File: config.mk
export PLATFORM = ihp-sg13g2
export DESIGN_NAME = icecream_trace
export DESIGN_NICKNAME = d
export VERILOG_FILES = /design/src/rtl/icecream_trace.sv
export SDC_FILE = /design/constraint.sdc
export NUM_CORES = 2
export LEC_CHECK = 0
export BUFFER_PORTS_ARGS = -buffer_cell sg13g2_buf_4
export CAP_MARGIN = 10
export CELL_PAD_IN_SITES_DETAIL_PLACEMENT = 0
export CELL_PAD_IN_SITES_GLOBAL_PLACEMENT = 1
export CORE_UTILIZATION = 40
export CTS_CLUSTER_SIZE = 8
export DETAILED_ROUTE_END_ITERATION = 8
export MAX_ROUTING_LAYER = Metal4
export PLACE_DENSITY_LB_ADDON = 0.1
export SYNTH_ARGS = -nofsm -noshare
export SYNTH_HDL_FRONTEND = slang
export SYNTH_SLANG_ARGS = --single-unit
File: constraint.sdc
create_clock -name clk -period 4.9 [get_ports clk]
set_input_delay 0.245 -clock clk [delete_from_list [all_inputs] [get_ports clk]]
set_output_delay 0.245 -clock clk [all_outputs]
set_load 0.05 [all_outputs]
File: src/rtl/icecream_trace.sv
// icecream_trace: watches NUM_CH value channels and records value changes
// (mode=0) or every enabled cycle (mode=1) as time-stamped entries in a
// DEPTH-entry FIFO, drained through a valid/ready port.
//
// Ports:
//   clk, rst            rising-edge clock, synchronous active-high reset
//   en, mode, ch_mask   capture enable, 0=on change / 1=every cycle, per-channel enable
//   ch_data             channel i at bits [i*WIDTH +: WIDTH]
//   out_valid/out_ready FIFO head handshake; out_ch/out_data/out_ts = head entry
//   level               FIFO occupancy
//   drop_cnt            saturating count of overwritten (lost) events
//
// Optional: define ICECREAM_TRACE_DISPLAY_EN to print every push and every
// drop-count increment in simulation. The default build has no system tasks.

// Per-channel capture lane: change detector, hold register and pending flag.
module icecream_trace_ch #(
  parameter int WIDTH = 32,
  parameter int TS_W  = 32
) (
  input  logic             clk,
  input  logic             rst,
  input  logic             en,
  input  logic             mask,
  input  logic             mode,
  input  logic [WIDTH-1:0] data,
  input  logic [TS_W-1:0]  ts,
  input  logic             push_clr,   // this lane is being pushed this edge
  output logic             ev,
  output logic             pending,
  output logic [WIDTH-1:0] hold_data,
  output logic [TS_W-1:0]  hold_ts
);
  logic [WIDTH-1:0] prev;

  assign ev = en & mask & (mode | (data != prev));

  always_ff @(posedge clk) begin
    if (rst) begin
      prev      <= '0;
      pending   <= 1'b0;
      hold_data <= '0;
      hold_ts   <= '0;
    end else begin
      // prev tracks unconditionally so re-enabling never sees stale changes
      prev <= data;
      if (ev) begin
        hold_data <= data;
        hold_ts   <= ts;
        pending   <= 1'b1;   // new event wins over a same-edge push clear
      end else if (push_clr) begin
        pending   <= 1'b0;
      end
    end
  end
endmodule

module icecream_trace #(
  parameter int NUM_CH = 4,
  parameter int WIDTH  = 32,
  parameter int DEPTH  = 16,
  parameter int TS_W   = 32,
  localparam int CW    = (NUM_CH > 1) ? $clog2(NUM_CH) : 1,
  localparam int AW    = $clog2(DEPTH),
  localparam int LW    = $clog2(DEPTH) + 1
) (
  input  logic                    clk,
  input  logic                    rst,
  input  logic                    en,
  input  logic                    mode,
  input  logic [NUM_CH-1:0]       ch_mask,
  input  logic [NUM_CH*WIDTH-1:0] ch_data,
  output logic                    out_valid,
  input  logic                    out_ready,
  output logic [CW-1:0]           out_ch,
  output logic [WIDTH-1:0]        out_data,
  output logic [TS_W-1:0]         out_ts,
  output logic [LW-1:0]           level,
  output logic [15:0]             drop_cnt
);
  typedef struct packed {
    logic [CW-1:0]    ch;
    logic [WIDTH-1:0] data;
    logic [TS_W-1:0]  ts;
  } entry_t;

  logic [TS_W-1:0]              ts;
  logic [NUM_CH-1:0]            ev, pend, push_clr, drops;
  logic [NUM_CH-1:0][WIDTH-1:0] hold_data;
  logic [NUM_CH-1:0][TS_W-1:0]  hold_ts;
  logic [CW-1:0]                sel;
  logic                         push, pop;
  logic [AW-1:0]                wr_ptr, rd_ptr;
  logic [16:0]                  drop_sum;
  entry_t                       mem [DEPTH];
  entry_t                       head;

  for (genvar i = 0; i < NUM_CH; i++) begin : g_ch
    icecream_trace_ch #(.WIDTH(WIDTH), .TS_W(TS_W)) u_ch (
      .clk       (clk),
      .rst       (rst),
      .en        (en),
      .mask      (ch_mask[i]),
      .mode      (mode),
      .data      (ch_data[i*WIDTH +: WIDTH]),
      .ts        (ts),
      .push_clr  (push_clr[i]),
      .ev        (ev[i]),
      .pending   (pend[i]),
      .hold_data (hold_data[i]),
      .hold_ts   (hold_ts[i])
    );
    assign push_clr[i] = push & (sel == CW'(i));
  end

  // lowest-index pending channel wins
  always_comb begin
    sel = '0;
    for (int i = NUM_CH - 1; i >= 0; i--)
      if (pend[i]) sel = CW'(i);
  end

  assign pop   = (level != '0) & out_ready;
  // a full FIFO still accepts a push when the head leaves on the same edge
  assign push  = (|pend) & ((level != LW'(DEPTH)) | pop);
  // an event on a pending lane that is not leaving this edge loses the old entry
  assign drops = ev & pend & ~push_clr;

  always_comb begin
    drop_sum = {1'b0, drop_cnt};
    for (int i = 0; i < NUM_CH; i++)
      drop_sum = drop_sum + {16'd0, drops[i]};
  end

  always_ff @(posedge clk) begin
    if (rst) begin
      ts       <= '0;
      wr_ptr   <= '0;
      rd_ptr   <= '0;
      level    <= '0;
      drop_cnt <= '0;
    end else begin
      ts       <= ts + 1'b1;
      drop_cnt <= drop_sum[16] ? 16'hFFFF : drop_sum[15:0];
      if (push) wr_ptr <= wr_ptr + 1'b1;
      if (pop)  rd_ptr <= rd_ptr + 1'b1;
      case ({push, pop})
        2'b10:   level <= level + 1'b1;
        2'b01:   level <= level - 1'b1;
        default: level <= level;
      endcase
    end
  end

  // storage needs no reset: level gates every read
  always_ff @(posedge clk) begin
    if (!rst && push) mem[wr_ptr] <= '{ch: sel, data: hold_data[sel], ts: hold_ts[sel]};
  end

  assign head      = mem[rd_ptr];
  assign out_valid = (level != '0);
  assign out_ch    = out_valid ? head.ch   : '0;
  assign out_data  = out_valid ? head.data : '0;
  assign out_ts    = out_valid ? head.ts   : '0;

`ifdef ICECREAM_TRACE_DISPLAY_EN
  always_ff @(posedge clk) begin
    if (!rst) begin
      if (push)
        $display("IC_SV:: @%0t CH%0d TS:%0d DATA(%0h)", $time, sel, hold_ts[sel], hold_data[sel]);
      for (int i = 0; i < NUM_CH; i++)
        if (drops[i] && drop_cnt != 16'hFFFF)
          $display("IC_SV:: @%0t CH%0d DROP", $time, i);
    end
  end
`endif

endmodule

# Word level (Yosys, flattened, before mapping)
# Memories as Yosys holds them, arrays and structs flattened. A register that Yosys moved wholly into a read port is not among the register bits.
# Index checks and enable logic that the tools add are counted.
# word_totals
register_bits	449
mem_bits_rw	1056
in_bits	137
out_inout_bits	88
elab_cells	99
n_memories	1
# op_classes
addsub	9
n_lt_le_gt_ge	1
eq_ne	10
n_mux	25
bitwise_logic	22
n_reduce_logical	10
# memory_table
memory	depth	width	read_ports	rd_ports_with_merged_regs	wr	line_no	source
mem	16	66	1	1	1	95	entry_t mem [DEPTH];
# op_table
op	n
binary-select mux 32 bit (select 2 bit)	2
two-way mux 32 bit	4
!= test 32 bit	4
adder 17 x 1 -> 17 bit	3
adder 32 x 1 -> 32 bit (second input constant)	1
adder 16 x 1 -> 17 bit	1
two-way mux 16 bit	1
AND 1 bit	14
two-way mux 1 bit	10
two-way mux 2 bit	5
case mux 5 bit (2 select lines)	1
nonzero test 2 bit	5
adder 4 x 1 -> 4 bit (second input constant)	2
AND 4 bit	2
two-way mux 4 bit	2
== test 2 bit (second input constant)	3
adder 5 x 1 -> 5 bit (second input constant)	1
!= test 5 bit (second input constant)	1
bitwise OR 1 bit	5
nonzero test 5 bit	1
subtractor 5 x 1 -> 5 bit (second input constant)	1
== test 2 x 1 -> 1 bit (second input constant)	2
inverter 4 bit	1
OR reduction 4 bit	1
other kinds (4)	4

# Logic depth before layout (Yosys ltp)
# logic_depth
ltp_word	13
depth_mapped	15
ltp_nobuf	10

# By module
# A second synthesis with hierarchy kept.
# hier_totals
hier_cells	7377
hier_area_um2	137766.1
# by_module_without_submodules
mod	n_inst	cells_each	area_per_inst_um2	seq_area_each_um2
icecream_trace	1	4669	95035.8	54916.4
icecream_trace_ch	4	677	10682.6	4751.9

# Worst setup path after synthesis
# No wires, ideal clock.
# synth_path
kind	register -> register
startpoint	reg ts[3]
endpoint	reg ts[31]
setup_time_ns	0.124
arrival_time_ns	2.062
required_time_ns	4.776
path_slack_ns	2.713
path_stages_with_launch	15
n_path_buf	4
period_less_slack_ns	2.187
path_cell_list	dfrbpq_1 > buf_8 > and4_1 > buf_8 > nand4_1 > nor4_2 > and4_1 > buf_8 > and4_1 > buf_8 > nand4_1 > nor2_2 > nand4_1 > or3_1 > a21oi_2
# synth_via
elab_chain_cells	1
# synth_lines
item	line_no	source
start, declared	87	logic [TS_W-1:0] ts;
start signal, assigned	143	ts <= ts + 1'b1;
adder 32 x 1 -> 32 bit	143	
# No other way between the ends.
# A chain may end at the register's enable or synchronous reset.

# Final worst setup path
# layout_path
startpoint	in ch_data[74]
endpoint	reg drop_cnt[10]
# layout_via
elab_chain_cells	8
# layout_lines
item	line_no	source
start, declared	72	input logic [NUM_CH*WIDTH-1:0] ch_data,
!= test 32 bit	36	assign ev = en & mask & (mode | (data != prev));
bitwise OR 1 bit	36	
AND 1 bit	36	
AND 4 bit (2 in series)	127	assign drops = ev & pend & ~push_clr;
adder 17 x 1 -> 17 bit (2 in series)	132	drop_sum = drop_sum + {16'd0, drops[i]};
two-way mux 16 bit	144	drop_cnt <= drop_sum[16] ? 16'hFFFF : drop_sum[15:0];
end signal, assigned	144	
end, declared	79	output logic [15:0] drop_cnt
# No other way between the ends.

==> load_flow_metrics.sql <==
INSERT INTO impl_metrics (metric_group, metric, value, unit) VALUES
('outcome', 'failed_checks', 'max-fanout violations', ''),
('synthesis', 'ys_seq_elements', '1509', ''),
('cts', 'clkSlewWorstSetupHoldPaths', '30', 'ps'),
('min_path', 'timing.hold.worst.start', 'ch_mask[1]', ''),
('critical_path', 'critPathBufInv', '3', ''),
('global_route', 'grt_pass1_vias', '52500', ''),
('layout', 'flow.area_growth_from_synthesis', '22.4', '%'),
('power_and_ir_drop', 'power.net_switching', '5290', 'µW'),
('timing', 'layout_min_cycle_time', '3250', 'ps'),
('critical_path', 'cp.arrival', '3550', 'ps'),
('power_and_ir_drop', 'finalPower', '30700', 'µW'),
('placement', 'dp_hpwl', '205', 'mm'),
('floorplanning', 'pin_count', '225', ''),
('floorplanning', 'floorplan.die_area', '0.352', 'mm²'),
('layout', 'finish.net_count', '8670', ''),
('critical_path', 'crit_path_max_incr_delay', '940', 'ps'),
('timing', 'pins_over_their_fanout_limit', '1', ''),
('timing', 'tns', '0', 'ps'),
('layout', 'regArea', '0.0739', 'mm²'),
('layout', 'total_area_of_multi_input_combinational_cells', '0.0449', 'mm²'),
('timing', 'fin_skew', '15.3', 'ps'),
('cts', 'ctsLongestPathBuffers', '4', ''),
('critical_path', 'crit_family', 'simple AND/OR/NAND/NOR gates', ''),
('power_and_ir_drop', 'power_frac_clock', '35.7', '%'),
('timing', 'hold_viol', '0', ''),
('timing', 'fmax', '307', 'MHz'),
('power_and_ir_drop', 'ir_drop', '7660', 'µV'),
('synthesis', 'synth_seq_area_share', '59.3', '%'),
('cts', 'tritoncts.num_buffers', '238', ''),
('power_and_ir_drop', 'switching_share', '17.2', '%'),
('layout', 'final_layout_size_suffix_gt1_share', '5.67', '%'),
('global_route', 'globalRouteOverflowTotal', '0', ''),
('global_route', 'largest_net_degree_at_the_start_of_global_routing', '17', ''),
('critical_path', 'cpMaxStageDelayCell', 'nor4_1', ''),
('outcome', 'result_of_the_run', 'finished, violations left', ''),
('min_path', 'hold_path.class', 'input port to register', ''),
('global_route', 'grt_usage', '13.1', '%'),
('cts', 'ctsRootBufferMaster', 'buf_16', ''),
('synthesis', 'cell_count_after_synthesis', '6310', ''),
('floorplanning', 'taps', '0', ''),
('floorplanning', 'die-width', '593', 'µm'),
('layout', 'num_antenna_cells', '0', ''),
('synthesis', 'avgSynthCellArea', '19.7', 'µm²'),
('critical_path', 'worstPathMaxFanout', '8', ''),
('cts', 'h-tree-depth', '5', ''),
('cts', 'post-cts-setup-buffer-count', '0', ''),
('layout', 'postLayoutCoreUtil', '49.2', '%'),
('min_path', 'min_delay_worst_endpoint', 'g_ch[1].u_ch.hold_ts[7]$_SDFFE_PP0P_', ''),
('cts', 'post_cts.resized_instances', '0', ''),
('layout', 'final_common_cell', 'nand2_1', ''),
('cts', 'tritoncts', 'done', ''),
('routing', 'drt_iter0_markers', '2032', ''),
('floorplanning', 'die_y_extent', '593', 'µm'),
('layout', 'layout.filler_cells', '17400', ''),
('critical_path', 'rrSetupSlack', '1740', 'ps'),
('cts', 'worst_skew_pair.late_latency', '450', 'ps'),
('job', 'maxCapViolations', '0', ''),
('power_and_ir_drop', 'intPower', '25400', 'µW'),
('routing', 'route.antenna.remaining_nets', '0', ''),
('layout', 'most-common-layout-cells', '1536 x nand2_1, 1509 x dfrbpq_1, 1509 x tiehi, 1131 x o21ai_1, 788 x buf_1', ''),
('placement', 'placement.io_buffers', '224', ''),
('synthesis', 'synth.distinct_cells', '33', ''),
('timing', 'final.period_utilization', '66.4', '%'),
('critical_path', 'timing_worst_setup_path_type', 'input port to register', ''),
('critical_path', 'critical_path.endpoint_type', 'register', ''),
('synthesis', 'yosys_most_used_dff', 'dfrbpq_1', ''),
('critical_path', 'reg2regPathDepth', '11', ''),
('timing', 'timing_max_transition_violations_final', '0', ''),
('synthesis', 'syn_area', '0.125', 'mm²'),
('power_and_ir_drop', 'cellPowerDensity', '201', 'mW/mm²'),
('timing', 'grt_setup_unrepaired', 'no', '');
-- how the worst max path moves through the flow --
| stage | cells past startpoint | endpoint | start | slack, ps |
|---|---|---|---|---|
| floorplan | 14 | ts[31]$_SDFF_PP0_ | ts[3]$_SDFF_PP0_ | 2710 |
| global placement | 11 | g_ch[3].u_ch.hold_ts[28]$_SDFFE_PP0P_ | ch_data[110] | 1690 |
| detailed placement | 12 | drop_cnt[10]$_SDFF_PP0_ | ch_data[74] | 1550 |
| CTS | 8 | out_ts[20] | register | 1530 |
| global route | 11 | drop_cnt[10]$_SDFF_PP0_ | g_ch[2].u_ch.prev[10]$_SDFF_PP0_ | 1320 |
| finish | 13 | drop_cnt[10]$_SDFF_PP0_ | ch_data[74] | 1650 |
-- cells in the mapped netlist (all sizes together) (2+ instances only) --
master	number	area share, %
nand2b	6	0.044
buf	679	4.2
dfrbpq	1509	59
a21oi	272	2.0
nor2b	135	0.98
inv	95	0.41
nand2	1536	8.9
nor3	14	0.10
a221oi	71	0.83
o21ai	1131	8.2
and2	80	0.58
nand3	25	0.18
xnor2	49	0.57
xor2	122	1.4
nor4	39	0.37
and4	10	0.12
nor2	78	0.46
nand4	26	0.23
mux4	330	10
and3	11	0.11
mux2	2	0.029
a22oi	72	0.63
or2	12	0.087
or3	3	0.031
-- tightest hold or removal path, stage by stage --
cell and delay [ps]:
buf_4 60, nand2_1 70, nor2_1 150, nand2_1 70, a21oi_1 50
-- power groups by stage --
stage | logic [µW] | registers (µW) | clock network (µW)
finish | 2490 | 17300 | 10900
global route | 2740 | 17300 | 11500
CTS | 2540 | 17300 | 11100
detailed placement | 2460 | 17400 | 0
global placement | 2460 | 17400 | 0
floorplan | 1660 | 17300 | 0
-- state kept, by name, indices dropped and copies added (netlist names), named ones only --
| name | flops |
|---|---|
| drop_cnt | 16 |
| g_ch.u_ch.hold_data | 128 |
| g_ch.u_ch.hold_ts | 128 |
| g_ch.u_ch.pending | 4 |
| g_ch.u_ch.prev | 128 |
| level | 5 |
| mem | 1056 |
| rd_ptr | 4 |
| ts | 32 |
| wr_ptr | 4 |
-- stage by stage --
step / instance area, µm² / instances / hold WS [ps]
after floorplan: 136000 / 7818 / 262
after global placement: 139000 / 8163 / 270
after detailed placement: 139000 / 8163 / 275
after CTS: 152000 / 8535 / 126
after global routing: 152000 / 8535 / 151
final: 152000 / 8535 / 240
-- cell type report --
| type | instances | share of cell area [%] |
|---|---|---|
| Tie cell | 1509 | 7.18 |
| Sequential cell | 1509 | 48.5 |
| Multi-Input combinational cell | 4025 | 29.4 |
| Inverter | 95 | 0.339 |
| Timing Repair Buffer | 1155 | 7.36 |
| Clock buffer | 242 | 7.19 |
-- per-layer routing --
metal / global-route usage, % / up-vias / share of wire (%)
Metal5: - / - / 0
Metal4: 0.0431 / 0 / 0.77
Metal3: 16.6 / 299 / 48
Metal2: 21.9 / 22600 / 52
Metal1: - / 26100 / -
-- kinds of logic (layout without fill, tap and decap cells) --
| kind of cell | count (synthesis) | count (layout) | synth area share, % |
|---|---|---|---|
| other | 1 | 1509 | 0.00582 |
| and+or+nand+nor | 1975 | 1975 | 12.2 |
| buffers and inverters | 775 | 1492 | 4.64 |
| DFF | 1509 | 1509 | 59.3 |
| muxes | 332 | 332 | 10.1 |
| AOI/OAI and AO/OA | 1547 | 1547 | 11.7 |
| xor gates and xnor gates | 171 | 171 | 1.99 |
-- what timing repair did --
action	CTS	global route
endpoints found under the setup margin	0	0
hold endpoints to repair	262	0
hold buffers	130	0
No activity file was read; power rests on OpenSTA's default activity.
